File: src/rtl/mem_access_ctrl_pkg.sv
// Shared definitions for the memory access controller: FSM state encoding and
// wait-timer sizing.
package mem_access_ctrl_pkg;

  typedef enum logic [2:0] {
    StIdle,
    StRdWait,
    StWrWait,
    StDone,
    StErr
  } state_e;

  localparam int unsigned TimeoutDefault = 16;
  localparam int unsigned CountWidth     = 5;

endpackage

File: src/rtl/mem_access_ctrl_if.sv
// Control-unit / memory handshake bundle for mem_access_ctrl.
// The master drives requests and mem_ready; the slave is the controller.
interface mem_access_ctrl_if;
  logic rd_req;
  logic wr_req;
  logic bus_ld;
  logic mem_ready;
  logic mem_rd;
  logic mem_wr;
  logic mdr_in;
  logic md_sel;
  logic busy;
  logic done;
  logic err;

  modport master (
    output rd_req, wr_req, bus_ld, mem_ready,
    input  mem_rd, mem_wr, mdr_in, md_sel, busy, done, err
  );

  modport slave (
    input  rd_req, wr_req, bus_ld, mem_ready,
    output mem_rd, mem_wr, mdr_in, md_sel, busy, done, err
  );
endinterface

File: src/rtl/mem_access_ctrl_wait_timer.sv
// Wait-cycle counter for memory accesses; tc_o flags the last allowed wait cycle.
module wait_timer
  import mem_access_ctrl_pkg::*;
#(
  parameter int unsigned Timeout = TimeoutDefault
) (
  input  logic clk_i,
  input  logic clr_i,
  input  logic en_i,
  output logic tc_o
);

  logic [CountWidth-1:0] count_q;

  always_ff @(posedge clk_i) begin
    if (clr_i) begin
      count_q <= '0;
    end else if (en_i) begin
      count_q <= count_q + 1'b1;
    end
  end

  assign tc_o = (count_q == CountWidth'(Timeout - 1));

endmodule

File: src/rtl/mem_access_ctrl.sv
// Memory access controller: sequences MDR reads/writes against a ready
// handshake with a bounded wait and a one-cycle done/err completion pulse.
module mem_access_ctrl
  import mem_access_ctrl_pkg::*;
#(
  parameter int unsigned TIMEOUT = TimeoutDefault
) (
  input logic               clk,
  input logic               clr,
  mem_access_ctrl_if.slave  bus
);

  state_e state_q, state_d;
  logic   waiting;
  logic   timer_clr;
  logic   timer_en;
  logic   timer_tc;

  assign waiting   = (state_q == StRdWait) || (state_q == StWrWait);
  // Holding the timer clear outside the wait states guarantees a zero count on entry.
  assign timer_clr = clr || !waiting;
  assign timer_en  = waiting && !bus.mem_ready;

  wait_timer #(
    .Timeout (TIMEOUT)
  ) u_wait_timer (
    .clk_i (clk),
    .clr_i (timer_clr),
    .en_i  (timer_en),
    .tc_o  (timer_tc)
  );

  always_comb begin
    state_d = state_q;
    unique case (state_q)
      StIdle: begin
        if (bus.rd_req) begin
          state_d = StRdWait;
        end else if (bus.wr_req) begin
          state_d = StWrWait;
        end
      end
      StRdWait, StWrWait: begin
        // A ready in the terminal cycle still completes the access.
        if (bus.mem_ready) begin
          state_d = StDone;
        end else if (timer_tc) begin
          state_d = StErr;
        end
      end
      StDone, StErr: state_d = StIdle;
      default:       state_d = StIdle;
    endcase
  end

  always_ff @(posedge clk) begin
    if (clr) begin
      state_q <= StIdle;
    end else begin
      state_q <= state_d;
    end
  end

  // Outputs depend on state, mem_ready and bus_ld only; requests never reach them.
  always_comb begin
    bus.mem_rd = 1'b0;
    bus.mem_wr = 1'b0;
    bus.mdr_in = 1'b0;
    bus.md_sel = 1'b0;
    bus.busy   = (state_q != StIdle);
    bus.done   = 1'b0;
    bus.err    = 1'b0;
    unique case (state_q)
      StIdle: begin
        bus.mdr_in = bus.bus_ld;
        bus.md_sel = bus.bus_ld;
      end
      StRdWait: begin
        bus.mem_rd = 1'b1;
        bus.mdr_in = bus.mem_ready;
      end
      StWrWait: bus.mem_wr = 1'b1;
      StDone:   bus.done   = 1'b1;
      StErr:    bus.err    = 1'b1;
      default:  ;
    endcase
  end

endmodule

File: src/flat_wrapper.sv
// flat-port wrapper written by rule: the top's interface ports become plain ports
module mem_access_ctrl_flat import mem_access_ctrl_pkg::*;
#(
  parameter int unsigned TIMEOUT = TimeoutDefault
)
  (clk, clr, bus_rd_req, bus_wr_req, bus_bus_ld, bus_mem_ready, bus_mem_rd, bus_mem_wr, bus_mdr_in, bus_md_sel, bus_busy, bus_done, bus_err);
  mem_access_ctrl_if bus_i ();
  input logic clk;
  input logic clr;
  input wire logic [$bits(bus_i.rd_req)-1:0] bus_rd_req;
  input wire logic [$bits(bus_i.wr_req)-1:0] bus_wr_req;
  input wire logic [$bits(bus_i.bus_ld)-1:0] bus_bus_ld;
  input wire logic [$bits(bus_i.mem_ready)-1:0] bus_mem_ready;
  output wire logic [$bits(bus_i.mem_rd)-1:0] bus_mem_rd;
  output wire logic [$bits(bus_i.mem_wr)-1:0] bus_mem_wr;
  output wire logic [$bits(bus_i.mdr_in)-1:0] bus_mdr_in;
  output wire logic [$bits(bus_i.md_sel)-1:0] bus_md_sel;
  output wire logic [$bits(bus_i.busy)-1:0] bus_busy;
  output wire logic [$bits(bus_i.done)-1:0] bus_done;
  output wire logic [$bits(bus_i.err)-1:0] bus_err;
  assign bus_i.rd_req = bus_rd_req;
  assign bus_i.wr_req = bus_wr_req;
  assign bus_i.bus_ld = bus_bus_ld;
  assign bus_i.mem_ready = bus_mem_ready;
  assign bus_mem_rd = bus_i.mem_rd;
  assign bus_mem_wr = bus_i.mem_wr;
  assign bus_mdr_in = bus_i.mdr_in;
  assign bus_md_sel = bus_i.md_sel;
  assign bus_busy = bus_i.busy;
  assign bus_done = bus_i.done;
  assign bus_err = bus_i.err;
  mem_access_ctrl #(.TIMEOUT(TIMEOUT)) u_core (.clk(clk), .clr(clr), .bus(bus_i));
endmodule
File: config.mk
export PLATFORM = asap7
export DESIGN_NAME = mem_access_ctrl_flat
export DESIGN_NICKNAME = d
export VERILOG_FILES = /design/src/rtl/mem_access_ctrl_pkg.sv /design/src/rtl/mem_access_ctrl_if.sv /design/src/rtl/mem_access_ctrl_wait_timer.sv /design/src/rtl/mem_access_ctrl.sv /design/src/flat_wrapper.sv
export SDC_FILE = /design/constraint.sdc
export NUM_CORES = 1
export LEC_CHECK = 0
export BUFFER_PORTS_ARGS = -buffer_cell BUFx2_ASAP7_75t_R
export CAP_MARGIN = 20
export CORE_MARGIN = 1
export CORE_UTILIZATION = 45
export CORNER = TC
export DETAILED_ROUTE_END_ITERATION = 8
export GPL_TIMING_DRIVEN = 0
export PLACE_DENSITY = 0.69
export SETUP_SLACK_MARGIN = 40.0
export SLEW_MARGIN = 0
export SYNTH_ARGS = -nofsm -noshare
export SYNTH_HDL_FRONTEND = slang
export SYNTH_HIERARCHICAL = 1
export SYNTH_MINIMUM_KEEP_SIZE = 0
export SYNTH_SLANG_ARGS = --single-unit
File: constraint.sdc
# times in ps, capacitances in fF
create_clock -name clk -period 280 [get_ports clk]
set_input_delay 28 -clock clk [delete_from_list [all_inputs] [get_ports clk]]
set_output_delay 28 -clock clk [all_outputs]
set_load 1 [all_outputs]
; Word level (Yosys, flattened, before mapping)
; Index checks and enable logic that the tools add are counted.
[word_totals]
reg_bits = 8
input_bits = 6
output_inout_bits = 7
wordCells = 30
[op_classes]
add_sub_neg = 1
eq_ne = 7
muxes = 11
reduce_logical = 9
[ops]
columns = cell, count
row1 = 2-to-1 mux 3 bit, 4
row2 = "== test 3 x 2 -> 1 bit, second input constant", 2
row3 = case mux 3 bit (2 select lines), 1
row4 = "adder 5 x 1 -> 5 bit, second input constant", 1
row5 = "== test 5 x 4 -> 1 bit, second input constant", 1
row6 = 2-to-1 mux 1 bit, 5
row7 = "== test 3 x 1 -> 1 bit, second input constant", 1
row8 = "== test 3 bit, second input constant", 1
row9 = logical NOT 3 bit, 1
row10 = "inequality test 3 x 2 -> 1 bit, second input constant", 1
row11 = "inequality test 3 bit, second input constant", 1
row12 = nonzero test 3 bit, 1
row13 = logical NOT 1 bit, 2
row14 = logical OR 1 bit, 2
row15 = case mux 1 bit (2 select lines), 1
row16 = AND reduction 2 bit, 1
row17 = OR reduction 2 bit, 1
row18 = logical AND 1 bit, 1

; Depth between registers and ports, before layout
; Gate-level depths: netlist of the first run.
[depth]
word_depth = 4
ltp_mapped = 8

; Modules after synthesis
; The synthesis of the first run kept the hierarchy.
[by_module_without_submodules]
columns = mod, n_inst, cells_each, area_each_um2, seq_area_each_um2
row1 = mem_access_ctrl, 1, 36, 3.835, 0.875
row2 = wait_timer, 1, 25, 3.455, 1.458

; Worst setup path before layout of the first run
; OpenSTA, ideal clock, no wires.
[synth_timing]
path_type = flip-flop to flip-flop
startpoint = register u_core.state_q[0]
endpoint = register u_core.u_wait_timer.count_q[3]
arrival_ps = 227.0
required_ps = 263.0
path_slack_ps = 36.0
stages_incl_launch_ff = 9
n_path_buf = 2
path_cell_list = DFFHQNx1 > BUFx6f > INVx1 > AND3x1 > BUFx2 > OAI21x1 > INVx1 > AND5x1 > AO21x2
[synth_via]
elab_chain_cells = 4
word_cells_on_any_way = 6
classes_between = eq/ne (2) / reduce/logical (4)
[synth_lines]
columns = item, line_no
row1 = start: declaration, mem_access_ctrl.sv:13  ; state_e state_q, state_d;
row2 = start signal: assignment, mem_access_ctrl.sv:58  ; state_q <= StIdle;
row3 = start signal: assignment, mem_access_ctrl.sv:60  ; state_q <= state_d;
row4 = == test 3 x 1 -> 1 bit or == test 3 x 2 -> 1 bit (tied branches), mem_access_ctrl.sv:19  ; assign waiting = (state_q == StRdWait) || (state_q == StWrWait);
row5 = logical OR 1 bit *, mem_access_ctrl.sv:19
row6 = logical NOT 1 bit *, mem_access_ctrl.sv:21  ; assign timer_clr = clr || !waiting;
row7 = logical OR 1 bit *, mem_access_ctrl.sv:21
row8 = net u_core.timer_clr, mem_access_ctrl.sv:15  ; logic timer_clr;
row9 = end signal: assignment, mem_access_ctrl_wait_timer.sv:19  ; count_q <= count_q + 1'b1;
row10 = end: declaration, mem_access_ctrl_wait_timer.sv:13  ; logic [CountWidth-1:0] count_q;
; Mark *: on every way through the listed nets, which the timed path passes. The rest lies on a longest branch.
; A chain may end at the register's enable or synchronous reset.

; Final worst setup path of the first run
[layout_timing]
startpoint = register u_core.state_q[1]
endpoint = output port bus_mdr_in
[layout_via]
elab_chain_cells = 2
word_cells_on_any_way = 3
classes_between = eq/ne (1) / mux (1) / reduce/logical (1)
[layout_lines]
columns = item, line_no
row1 = == test 3 x 1 -> 1 bit or logical NOT 3 bit (tied branches), mem_access_ctrl.sv:73  ; unique case (state_q)
row2 = case mux 1 bit (2 select lines) *, mem_access_ctrl.sv:73
row3 = end: declaration, flat_wrapper.sv:16  ; output wire logic [$bits(bus_i.mdr_in)-1:0] bus_mdr_in;
; Every way passes the cells marked *; elsewhere a longest branch is shown, timed or not.

==> metrics.txt, run 1 <==
Reg power frac 30.3%; status finished clean; Antenna Cells 0; Hold Path Depth 2; Seq/Total Area, Yosys between 30% and 40%; Die Wd 6.02 µm; num ports 13; Initial DRC Count 8; gr ovfl total 0; period utilisation layout ~84%; first-pass GRT wire length around 210 µm; Final Hold Viols 0; Max Clock Freq approximately 4300 MHz; M2 Wirelength about 47 µm; post-route minimum period between 200 and 250 ps; Max Cap Violations 0; sw frac between 30% and 40%; Root Driver BUFx2; CTS buffer count 3; largest net degree at the start of global routing 10; Setup Viol. Count Final 0; drt first pass iters 3; Avg Synthesized Cell Area about 0.12 µm²; Total GRT Usage under 10%; final WL around 120 µm; DR DRC count 0; Die H about 6.0 µm; r2r worst-path depth 6; cell count after synthesis a little over 60; DR vias/cell roughly 5.4; Slew headroom 84.4%; Synth area leader DFFHQNx1; Switch Pwr around 0.056 mW; DIE AREA ~36 µm²; main area contributors after synthesis DFFHQNx1, AND3x1, INVx1, AOI211x1, AO21x1; Vias roughly 600; vias in the first global route around 560; H-tree lvl count 1; combinational power share a little under three fifths; CTS Buffer Depth 2; Post-Syn Nets 67; CP arrival 207 ps; Clock Sinks 8; Hold Crit Start clr; Crit path required time between 200 and 300 ps; Ys Warns 34; Worst-path clk slew about 14 ps; Routed Antenna Nets 0; CP peak stage delay 76 ps; reg2reg end u_core/state_q[0]; nets 88; crit path capture bus_mdr_in; Site Rows 14; worst reg-to-reg setup slack 50 ps; crit path launch type flip-flop; DP Wirelength between 90 and 100 µm; CP max-delay cell DFFHQNx2; worst min-delay path category in2reg; clk_skew ~2.8 ps; Area Growth Syn to Fin 32.6%; M3 wire length about 54 µm; TritonCTS clock tree done; CP Max Fanout 7; Synth top area share 32.0%; Critical Setup Path Class reg2out; post-synthesis register bit count 8; RSZ-0062 raised after global routing yes; M4 wire length ~10 µm; most common cell after layout, fill and taps aside BUFx2; worst-path cell chain AND3x2, AND2x2, AO21x1, BUFx2; core footprint between 15 and 20 µm²; PwrDens roughly 16000 nW/µm²; worst vdd ir 3.70 mV; Clock Latency Late Sink around 38 ps; post-synth cell types 24; max-slew violations 0; average wire per standard cell about 1.1 µm; cell-internal power 0.100 mW; effective utilization at floorplan between 40% and 50%; Clock Power Share between 10% and 20%; CP endpoint kind primary output; Fin Setup TNS 0 ps; fraction of layout cells with a size suffix above 1 between 40 and 50%; crit path from u_core/state_q[1]; # port buffers 12; hold slack 0.286 ps; Slew @ Worst Pin around 50 ps; static leakage roughly 8.6 nW; Mapped Area about 7.3 µm²; RR Startpoint u_core/u_wait_timer/count_q[0]; commonest non-fill, non-tap cells in the layout BUFx2, INVx1, AND3x1; GP Congestion 0.486
==> per-stage QoR <==
stage	util [%]	total power, mW	std cells	instance area (µm²)	setup slack, ps
floorplan	-	0.111	61	7.30	40.7
global route	64.0	0.163	108	9.67	39.2
global placement	59.6	0.127	101	9.00	30.5
finish	64.0	0.157	108	9.67	44.7
detailed placement	59.6	0.127	101	9.00	31.8
CTS	61.7	0.150	105	9.32	40.1
==> sequential cells by signal, summed over array words and instances, names as in the netlist <==
| name | flops |
|---|---|
| u_core/state_q | 3 |
| u_core/u_wait_timer/count_q | 5 |
==> critical path, delay by kind of cell, from the launching register on <==
kind	cells	cell delay, ps
AND/OR/NAND/NOR	2	54
AO/OA/AOI/OAI	1	21
flip-flops	1	76
buffers and inverters	1	19
==> power by group through the flow <==
stage | clock network, mW | logic [mW] | registers, mW
floorplan | 0 | 0.0630 | 0.0476
global placement | 0 | 0.0783 | 0.0482
detailed placement | 0 | 0.0783 | 0.0483
CTS | 0.0223 | 0.0805 | 0.0476
global route | 0.0231 | 0.0919 | 0.0478
finish | 0.0219 | 0.0871 | 0.0475
==> cells by family (layout without fill, tap and decap cells) <==
logic type / count (synthesis) / count (layout) / synth area share, %
xor+xnor: 2 / 2 / 4.60
buf+inv: 15 / 34 / 12.0
simple gates: 25 / 25 / 34.0
flops: 8 / 8 / 32.0
compound gates: 11 / 11 / 17.4
==> synth_stat cells <==
cell,count
AO21x1,3
INVx2,1
INVx1,11
NOR2x2,1
XOR2x1,1
AOI211x1,2
OR5x1,1
OR4x1,1
DFFHQNx1,8
AO21x2,2
AND2x2,2
NOR3x1,1
OR2x2,1
AND4x2,2
BUFx2,1
OAI21x1,2
XNOR2x2,1
OA21x2,1
AND3x1,11
OA211x2,1
BUFx6f,1
BUFx4f,1
NOR2x1,3
AND5x1,2
==> routing by layer <==
metal  track usage, %  part of all wire [%]
M2               10.1                    39
M3               7.86                    45
M4               3.46                   8.3
M5               1.72                   5.8
M6                  0                     0
M7                  0                     0
==> repair_timing <==
action | 4_1_cts | 5_1_grt
setup buffers | 1 | 3
gates cloned | 0 | 0
gates resized for setup | 1 | 5
pin swaps | 1 | 0
setup endpoints to repair | 3 | 5
hold buffers | 0 | 0
==> area by class of cell <==
class,instances,area (µm²)
Multi-Input combinational cell,38,4.11
Clock buffer,3,0.219
Tap cell,28,0.816
Buffer,3,0.379
Timing Repair Buffer,16,1.22
Fill cell,89,5.44
Sequential cell,8,2.35
Inverter,12,0.569
==> worst min path at each step <==
stage / to / slack [ps]
finish: u_core/state_q[1] / 0.3
global route: u_core/state_q[1] / 1
CTS: u_core/state_q[1] / 0.2
detailed placement: u_core/state_q[1] / 43
global placement: u_core/state_q[1] / 42
floorplan: u_core/state_q[1] / 24
Note: power is estimated with default switching activity, not from simulation.
==> run 2, diff against run 1 <==
--- a/config.mk
+++ b/config.mk
@@ -5,6 +5,7 @@
 export SDC_FILE = /design/constraint.sdc
 export NUM_CORES = 1
 export LEC_CHECK = 0
+export ABC_AREA = 1
 export BUFFER_PORTS_ARGS = -buffer_cell BUFx2_ASAP7_75t_R
 export CAP_MARGIN = 20
 export CORE_MARGIN = 1
@@ -12,7 +13,7 @@
 export CORNER = TC
 export DETAILED_ROUTE_END_ITERATION = 8
 export GPL_TIMING_DRIVEN = 0
-export PLACE_DENSITY = 0.69
+export PLACE_DENSITY = 0.68
 export SETUP_SLACK_MARGIN = 40.0
 export SLEW_MARGIN = 0
 export SYNTH_ARGS = -nofsm -noshare
==> constraint.sdc (replaced) <==
# times in ps, capacitances in fF
create_clock -name clk -period 220 [get_ports clk]
set_input_delay 22 -clock clk [delete_from_list [all_inputs] [get_ports clk]]
set_output_delay 22 -clock clk [all_outputs]
set_load 1 [all_outputs]
==> run 2 against run 1 <==
- the run now ends with setup timing unresolved
- worst setup slack worse by 59 ps
- flip-flop and latch count unchanged
- first-iteration DRC count down 38%
- clock-buffer cell count up 1
- global-route usage up 0.20 points
- largest cell class unchanged
- critical path depth up 4
- combinational power rose to 2.5 times the previous value
- die area up 19%
- routed wire length up 38%
- utilization up 6.8 points
==> metrics.txt, run 2 <==
Core Util, Final 70.8% (+6.8 points); M4 Resource Use GR 2.48% (-0.99 points); Initial DRC Count 5 (-3); Fill cells 98 (+10%); Reg power frac 18.5% (-12 points); DIE AREA 43.0 µm² (+19%); violated checks setup timing; CP peak stage delay 72 ps (-4 ps); Antenna Cells 0 (unchanged); CP endpoint kind flip-flop; post-route minimum period approximately 230 ps; drt first pass iters 2 (-1); Ys Warns 34 (unchanged); Mapped Area 9.36 µm² (+28%); RSZ-0062 raised after global routing yes; Root Driver BUFx2; worst-path cell chain BUFx6f, INVx6, NOR3x2, NOR2x2, NOR2x2, NAND3x2, OAI21x1, NOR2x2; Worst-path clk slew 16 ps (+2 ps); Vias 670 (+15%); RR Startpoint u_core/state_q[0]; M3 Resource Use GR 9.43% (+1.6 points); worst vdd ir 7.69 mV (+110%); cell-internal power 0.193 mW (+92%); Final Hold Viols 0 (unchanged); synth cell count leaders DFFHQNx1, INVx1, NOR2x2; Total GRT Usage 4.87% (+0.20 points); FFs w/ async S/R, synth 0% (unchanged); grt peak-use layer M2; hold slack 8.59 ps (+8.30 ps); nets 110 (+25%); worst min-delay path category in2reg; critical path depth 8 (+4); GP Congestion 0.480 (-1.1%); Setup Viol. Count Final 11 (+11); DP Wirelength 115 µm (+24%); # port buffers 12 (unchanged); Crit path required time 247 ps (-5 ps); TritonCTS clock tree done; CP arrival 261 ps (+54 ps); Area Growth Syn to Fin 46.4%; cell count after synthesis 67 (+9.8%); gr ovfl total 0 (unchanged); Max Clock Freq 4270 MHz; main area contributors after synthesis DFFHQNx1, NOR2x2, NAND3x2, NOR3x2, BUFx12f; DR vias/cell 4.96 (-8.4%); PwrDens 22900 nW/µm² (+42%); crit-path leading delay family simple AND/OR/NAND/NOR gates; average wire per standard cell 1.22 µm (+10%); CTS Buffer Depth 2 (unchanged); post-synthesis register bit count 8 (unchanged); Die H 6.56 µm (+8.9%); r2r worst-path depth 8 (+2); combinational power share 70.6% (+15 points); worst reg-to-reg setup slack -14 ps (-64 ps); setup ws final -14.1 ps (-58.8 ps); Hold Crit Start bus_rd_req; Largest register FFs 5 (unchanged); max-slew violations 0 (unchanged); CTS buffer count 3 (unchanged); Avg Synthesized Cell Area 0.140 µm² (+17%); first-pass GRT wire length 259 µm (+22%); CP Max Fanout 5 (-2); Switch Pwr 0.121 mW (+120%); ys flop type DFFHQNx1; Post-Syn Nets 73 (+9.0%); crit path capture u_core/u_wait_timer/count_q[4]; num ports 13 (unchanged); effective utilization at floorplan 48.3% (+0.080 points); Site Rows 16 (+2); reg2reg end u_core/u_wait_timer/count_q[4]; most flop-heavy register u_core/u_wait_timer/count_q; crit path launch type flip-flop; core footprint 19.4 µm² (+28%); CP max-delay cell DFFHQNx2; period utilisation layout 106%; Fin Setup TNS -94.5 ps (-94.5 ps); clk_skew 2.49 ps (-0.293 ps); Max Cap Violations 0 (unchanged); status complete, but fails checks; fraction of layout cells with a size suffix above 1 63.1% (+14 points); Seq/Total Area, Yosys 24.9% (-7.1 points); post-synth cell types 24 (unchanged); Die Wd 6.56 µm (+8.9%); DR DRC count 0 (unchanged); vias in the first global route 649 (+16%); Largest regs u_core/u_wait_timer/count_q (5), u_core/state_q (3); Synth top area share 24.9% (-7.1 points); Clock Latency Late Sink 38 ps (about the same); Clock Sinks 8 (unchanged); Slew @ Worst Pin 42.0 ps (-7.95 ps); largest net degree at the start of global routing 6 (-4); Clock Power Share 10.9% (-3.1 points); most common cell after layout, fill and taps aside BUFx3; H-tree lvl count 1 (unchanged); static leakage 13.8 nW (+61%); crit path from u_core/state_q[0]; CP bufs+invs 2 (+1); most frequent CP cell NOR2x2; Routed Antenna Nets 0 (unchanged); M2 Use GR 9.52% (-0.59 points); commonest non-fill, non-tap cells in the layout BUFx3, BUFx2; Synth area leader DFFHQNx1; Slew headroom 86.9% (+2.5 points); final WL 165 µm (+38%); sw frac 38.6% (+2.7 points); Critical Setup Path Class reg2reg
[run 2: cell count changes in the layout (fill, tap and decap cells not counted), sizes merged, moves of 3 or more]
cell	before	now
AND3	11	5
NAND2	0	5
BUF	22	38
NOR2	4	11
AOI21	0	3
AO21	5	2
NAND3	0	4
[run 2: worst min-delay path by stage]
stage | end | cells after the start
6_report | u_core/state_q[0] | 3
5_1_grt | u_core/state_q[0] | 3
4_1_cts | u_core/state_q[0] | 3
3_5_place_dp | u_core/state_q[0] | 2
3_3_place_gp | u_core/state_q[0] | 2
2_1_floorplan | u_core/state_q[0] | 1
[run 2: kinds of logic after synthesis]
logic type             Yosys count  share of synthesized area [%]
DFF                              8                           24.9
and+or+nand+nor                 32                           46.3
AOI/OAI and AO/OA               13                           15.4
buffers and inverters           14                           13.4
[run 2: routing by layer]
layer  wire length (µm)  vias to the layer above
M1                    -                      281
M2                   61                      351
M3                   86                       24
M4                    9                       14
M5                    7                        0
M6                    0                        0
M7                    0                        -
[run 2: final cells by class]
class	count	area (µm²)	share of cell area (%)
multi-input cells	45	5.77	42.1
clock buffers	4	0.292	2.13
well taps	32	0.933	6.81
flip-flops and latches	8	2.35	17.1
repair buffers	32	3.12	22.8
inverters	12	0.773	5.64
plain buffers	2	0.467	3.40
[run 2: what timing repair did]
action	4_1_cts	5_1_grt
setup endpoints to repair	15	15
pin swaps	13	5
hold endpoints to repair	1	0
hold buffers	1	0
resized for setup	12	4
setup buffers	13	6
[run 2: worst min-delay path, cell delays in order]
cell	delay [ps]
BUFx2	18
AOI22x1	13
AOI21x1	9
[run 2: per-stage QoR]
stage	cells	area [µm²]	setup WS [ps]	power, mW
after CTS	129	13.0	-13.1	0.287
after global routing	135	13.7	-20.5	0.324
final	135	13.7	-14.1	0.314
after global placement	111	11.2	-15.6	0.204
after detailed placement	111	11.2	-18.2	0.205
after floorplan	67	9.39	-6.75	0.181
[run 2: power by group through the flow]
| stage | combinational [mW] | sequential (mW) | clock (mW) |
|---|---|---|---|
| after floorplan | 0.117 | 0.0635 | 0 |
| after global placement | 0.140 | 0.0638 | 0 |
| after detailed placement | 0.141 | 0.0639 | 0 |
| after CTS | 0.195 | 0.0580 | 0.0343 |
| after global routing | 0.230 | 0.0584 | 0.0363 |
| final | 0.222 | 0.0582 | 0.0343 |
==> run 3, diff against run 2 <==
--- a/config.mk
+++ b/config.mk
@@ -5,15 +5,14 @@
 export SDC_FILE = /design/constraint.sdc
 export NUM_CORES = 1
 export LEC_CHECK = 0
-export ABC_AREA = 1
 export BUFFER_PORTS_ARGS = -buffer_cell BUFx2_ASAP7_75t_R
 export CAP_MARGIN = 20
 export CORE_MARGIN = 1
-export CORE_UTILIZATION = 45
+export CORE_UTILIZATION = 41
 export CORNER = TC
 export DETAILED_ROUTE_END_ITERATION = 8
 export GPL_TIMING_DRIVEN = 0
-export PLACE_DENSITY = 0.68
+export PLACE_DENSITY = 0.65
 export SETUP_SLACK_MARGIN = 40.0
 export SLEW_MARGIN = 0
 export SYNTH_ARGS = -nofsm -noshare
==> constraint.sdc (replaced) <==
# times in ps, capacitances in fF
create_clock -name clk -period 290 [get_ports clk]
set_input_delay 29 -clock clk [delete_from_list [all_inputs] [get_ports clk]]
set_output_delay 29 -clock clk [all_outputs]
set_load 1 [all_outputs]
==> run 3 against run 2 <==
- the run now ends clean
- die area decreased by 10%
- clock power shrank 39%
- routed wire length fell by 27%
- sequential power down 21%
- global-route usage fell by 0.45 points
- via count decreased by 13%
- hold slack better by 6.4 ps
- design area decreased by 30%
- largest cell class unchanged
- combinational power down 64%
- worst setup slack improved by 64 ps
- highest routed layer unchanged
- clock skew fell by 0.27 ps
==> metrics.txt, run 3 (synthesis results as in run 1) <==
fin cells 110 (-19%); worst reg-to-reg setup slack 50 ps (+64 ps); Reg power frac 31.0% (+13 points); # port buffers 12 (unchanged); status finished clean; TritonCTS clock tree done; final WL 121 µm (-27%); fraction of layout cells with a size suffix above 1 45.0% (-18 points); CP Max Fanout 7 (+2); nets 88 (-20%); period utilisation layout 82.9%; Crit path required time 261 ps (+14 ps); Final Hold Viols 0 (unchanged); r2r worst-path depth 8 (unchanged); Clock Latency Late Sink 37 ps (about the same); DP Wirelength 95.6 µm (-17%); num ports 13 (unchanged); clk_skew 2.22 ps (-0.270 ps); reg2reg end u_core/u_wait_timer/count_q[3]; Die Wd 6.22 µm (-5.2%); Switch Pwr 0.0533 mW (-56%); Antenna Cells 0 (unchanged); Critical Setup Path Class reg2out; pre-CTS WS 35.9 ps (+54.1 ps); vias in the first global route 536 (-17%); Setup Viol. Count Final 0 (-11); CP arrival 211 ps (-50 ps); commonest non-fill, non-tap cells in the layout BUFx2, AND3x1, INVx1; hold slack 15.0 ps (+6.41 ps); Root Driver BUFx2; H-tree lvl count 1 (unchanged); Total GRT Usage 4.42% (-0.45 points); cell-internal power 0.0945 mW (-51%); worst min-delay path category in2reg; PwrDens 15400 nW/µm² (-33%); most common cell after layout, fill and taps aside BUFx2; effective utilization at floorplan 43.3% (-5.1 points); CP endpoint kind primary output; largest net degree at the start of global routing 10 (+4); average wire per standard cell 1.10 µm (-10%); crit path capture bus_mdr_in; combinational power share 54.8% (-16 points); gr ovfl total 0 (unchanged); worst vdd ir 3.19 mV (-59%); Power Total 0.148 mW (-53%); Max Cap Violations 0 (unchanged); static leakage 8.13 nW (-41%); DIE AREA 38.6 µm² (-10%); post-route minimum period between 200 and 250 ps; Largest regs u_core/u_wait_timer/count_q (5), u_core/state_q (3); Site Rows 15 (-1); Slew headroom 81.6% (-5.3 points); Largest register FFs 5 (unchanged); Worst-path clk slew 15 ps (about the same); Routed Antenna Nets 0 (unchanged); CTS Buffer Depth 2 (unchanged); most flop-heavy register u_core/u_wait_timer/count_q; RSZ-0062 raised after global routing no; DR vias/cell 5.28 (+6.4%); Initial DRC Count 0 (-5); Slew @ Worst Pin 59.0 ps (+17.0 ps); Die H 6.22 µm (-5.2%); setup ws final 49.5 ps (+63.6 ps); core footprint 16.8 µm² (-13%); dpl cells 103 (-7.2%); crit path from u_core/state_q[1]; Clock Power Share 14.2% (+3.3 points); Area Growth Syn to Fin 32.0%; Vias 581 (-13%); RR Startpoint u_core/state_q[0]; crit path launch type flip-flop; CTS buffer count 3 (unchanged); first-pass GRT wire length 202 µm (-22%); GP Congestion 0.473 (-1.6%); drt first pass iters 1 (-1); DR DRC count 0 (unchanged); Max Clock Freq slightly above 4000 MHz; max-slew violations 0 (unchanged); Clock Sinks 8 (unchanged); sw frac 36.1% (-2.5 points); Fin Setup TNS 0 ps (+94.5 ps)
==> run 3: changes by cell type in the layout (fill, tap and decap cells not counted), moves of 3 or more <==
cell | previous run | this run
BUFx3 | 16 | 3
AND3x1 | 3 | 11
BUFx2 | 12 | 17
NOR2x2 | 7 | 1
AOI21x1 | 3 | 0
BUFx6f | 7 | 1
INVx1 | 7 | 10
NAND2x1 | 4 | 0
==> run 3: routing by layer <==
layer	track usage (%)	wire [µm]	part of all wire [%]
M2	9.86	45	37
M3	7.17	53	44
M4	3.24	13	11
M5	1.78	8	6.6
M6	0	0	0
M7	0	0	0
==> run 3: worst max-delay path, cell delays in order (launching register included) <==
cell      delay, ps
DFFHQNx2         76
AND3x1           33
AND2x2           25
AO21x1           21
BUFx2            19
==> run 3: stage by stage <==
stage / instance area (µm²) / utilization [%]
5_1_grt: 9.62 / 57.1
3_3_place_gp: 9.04 / 53.7
3_5_place_dp: 9.04 / 53.7
4_1_cts: 9.27 / 55.1
6_report: 9.62 / 57.1
2_1_floorplan: 7.29 / -
==> run 3: power groups by stage <==
stage	logic, mW	registers, mW	clock network (mW)
6_report	0.0810	0.0458	0.0209
5_1_grt	0.0855	0.0462	0.0225
4_1_cts	0.0762	0.0455	0.0213
3_5_place_dp	0.0756	0.0465	0
3_3_place_gp	0.0753	0.0465	0
2_1_floorplan	0.0605	0.0460	0
==> run 3: timing repair <==
action | in CTS | in global routing
endpoints found under the hold margin | 0 | 1
hold buffers | 0 | 1
setup buffers | 0 | 3
resized for setup | 1 | 1
cloned | 0 | 0
pin swaps | 0 | 1
endpoints found under the setup margin | 2 | 3
==> run 3: worst min path at each step <==
stage,slack (ps),startpoint,to,cells after the start
2_1_floorplan,25,clr,u_core/state_q[1],1
3_3_place_gp,43,clr,u_core/state_q[1],2
3_5_place_dp,43,clr,u_core/state_q[1],2
4_1_cts,1,clr,u_core/state_q[1],2
5_1_grt,13,clr,u_core/state_q[1],3
6_report,15,clr,u_core/state_q[1],3
==> run 3: area by class of cell <==
class                           count  area, µm²
Multi-Input combinational cell     38       4.08
Timing Repair Buffer               16       1.21
Clock buffer                        3      0.219
Inverter                           12      0.554
Sequential cell                     8       2.35
Tap cell                           30      0.875
Buffer                              3      0.335
Fill cell                         111       7.22
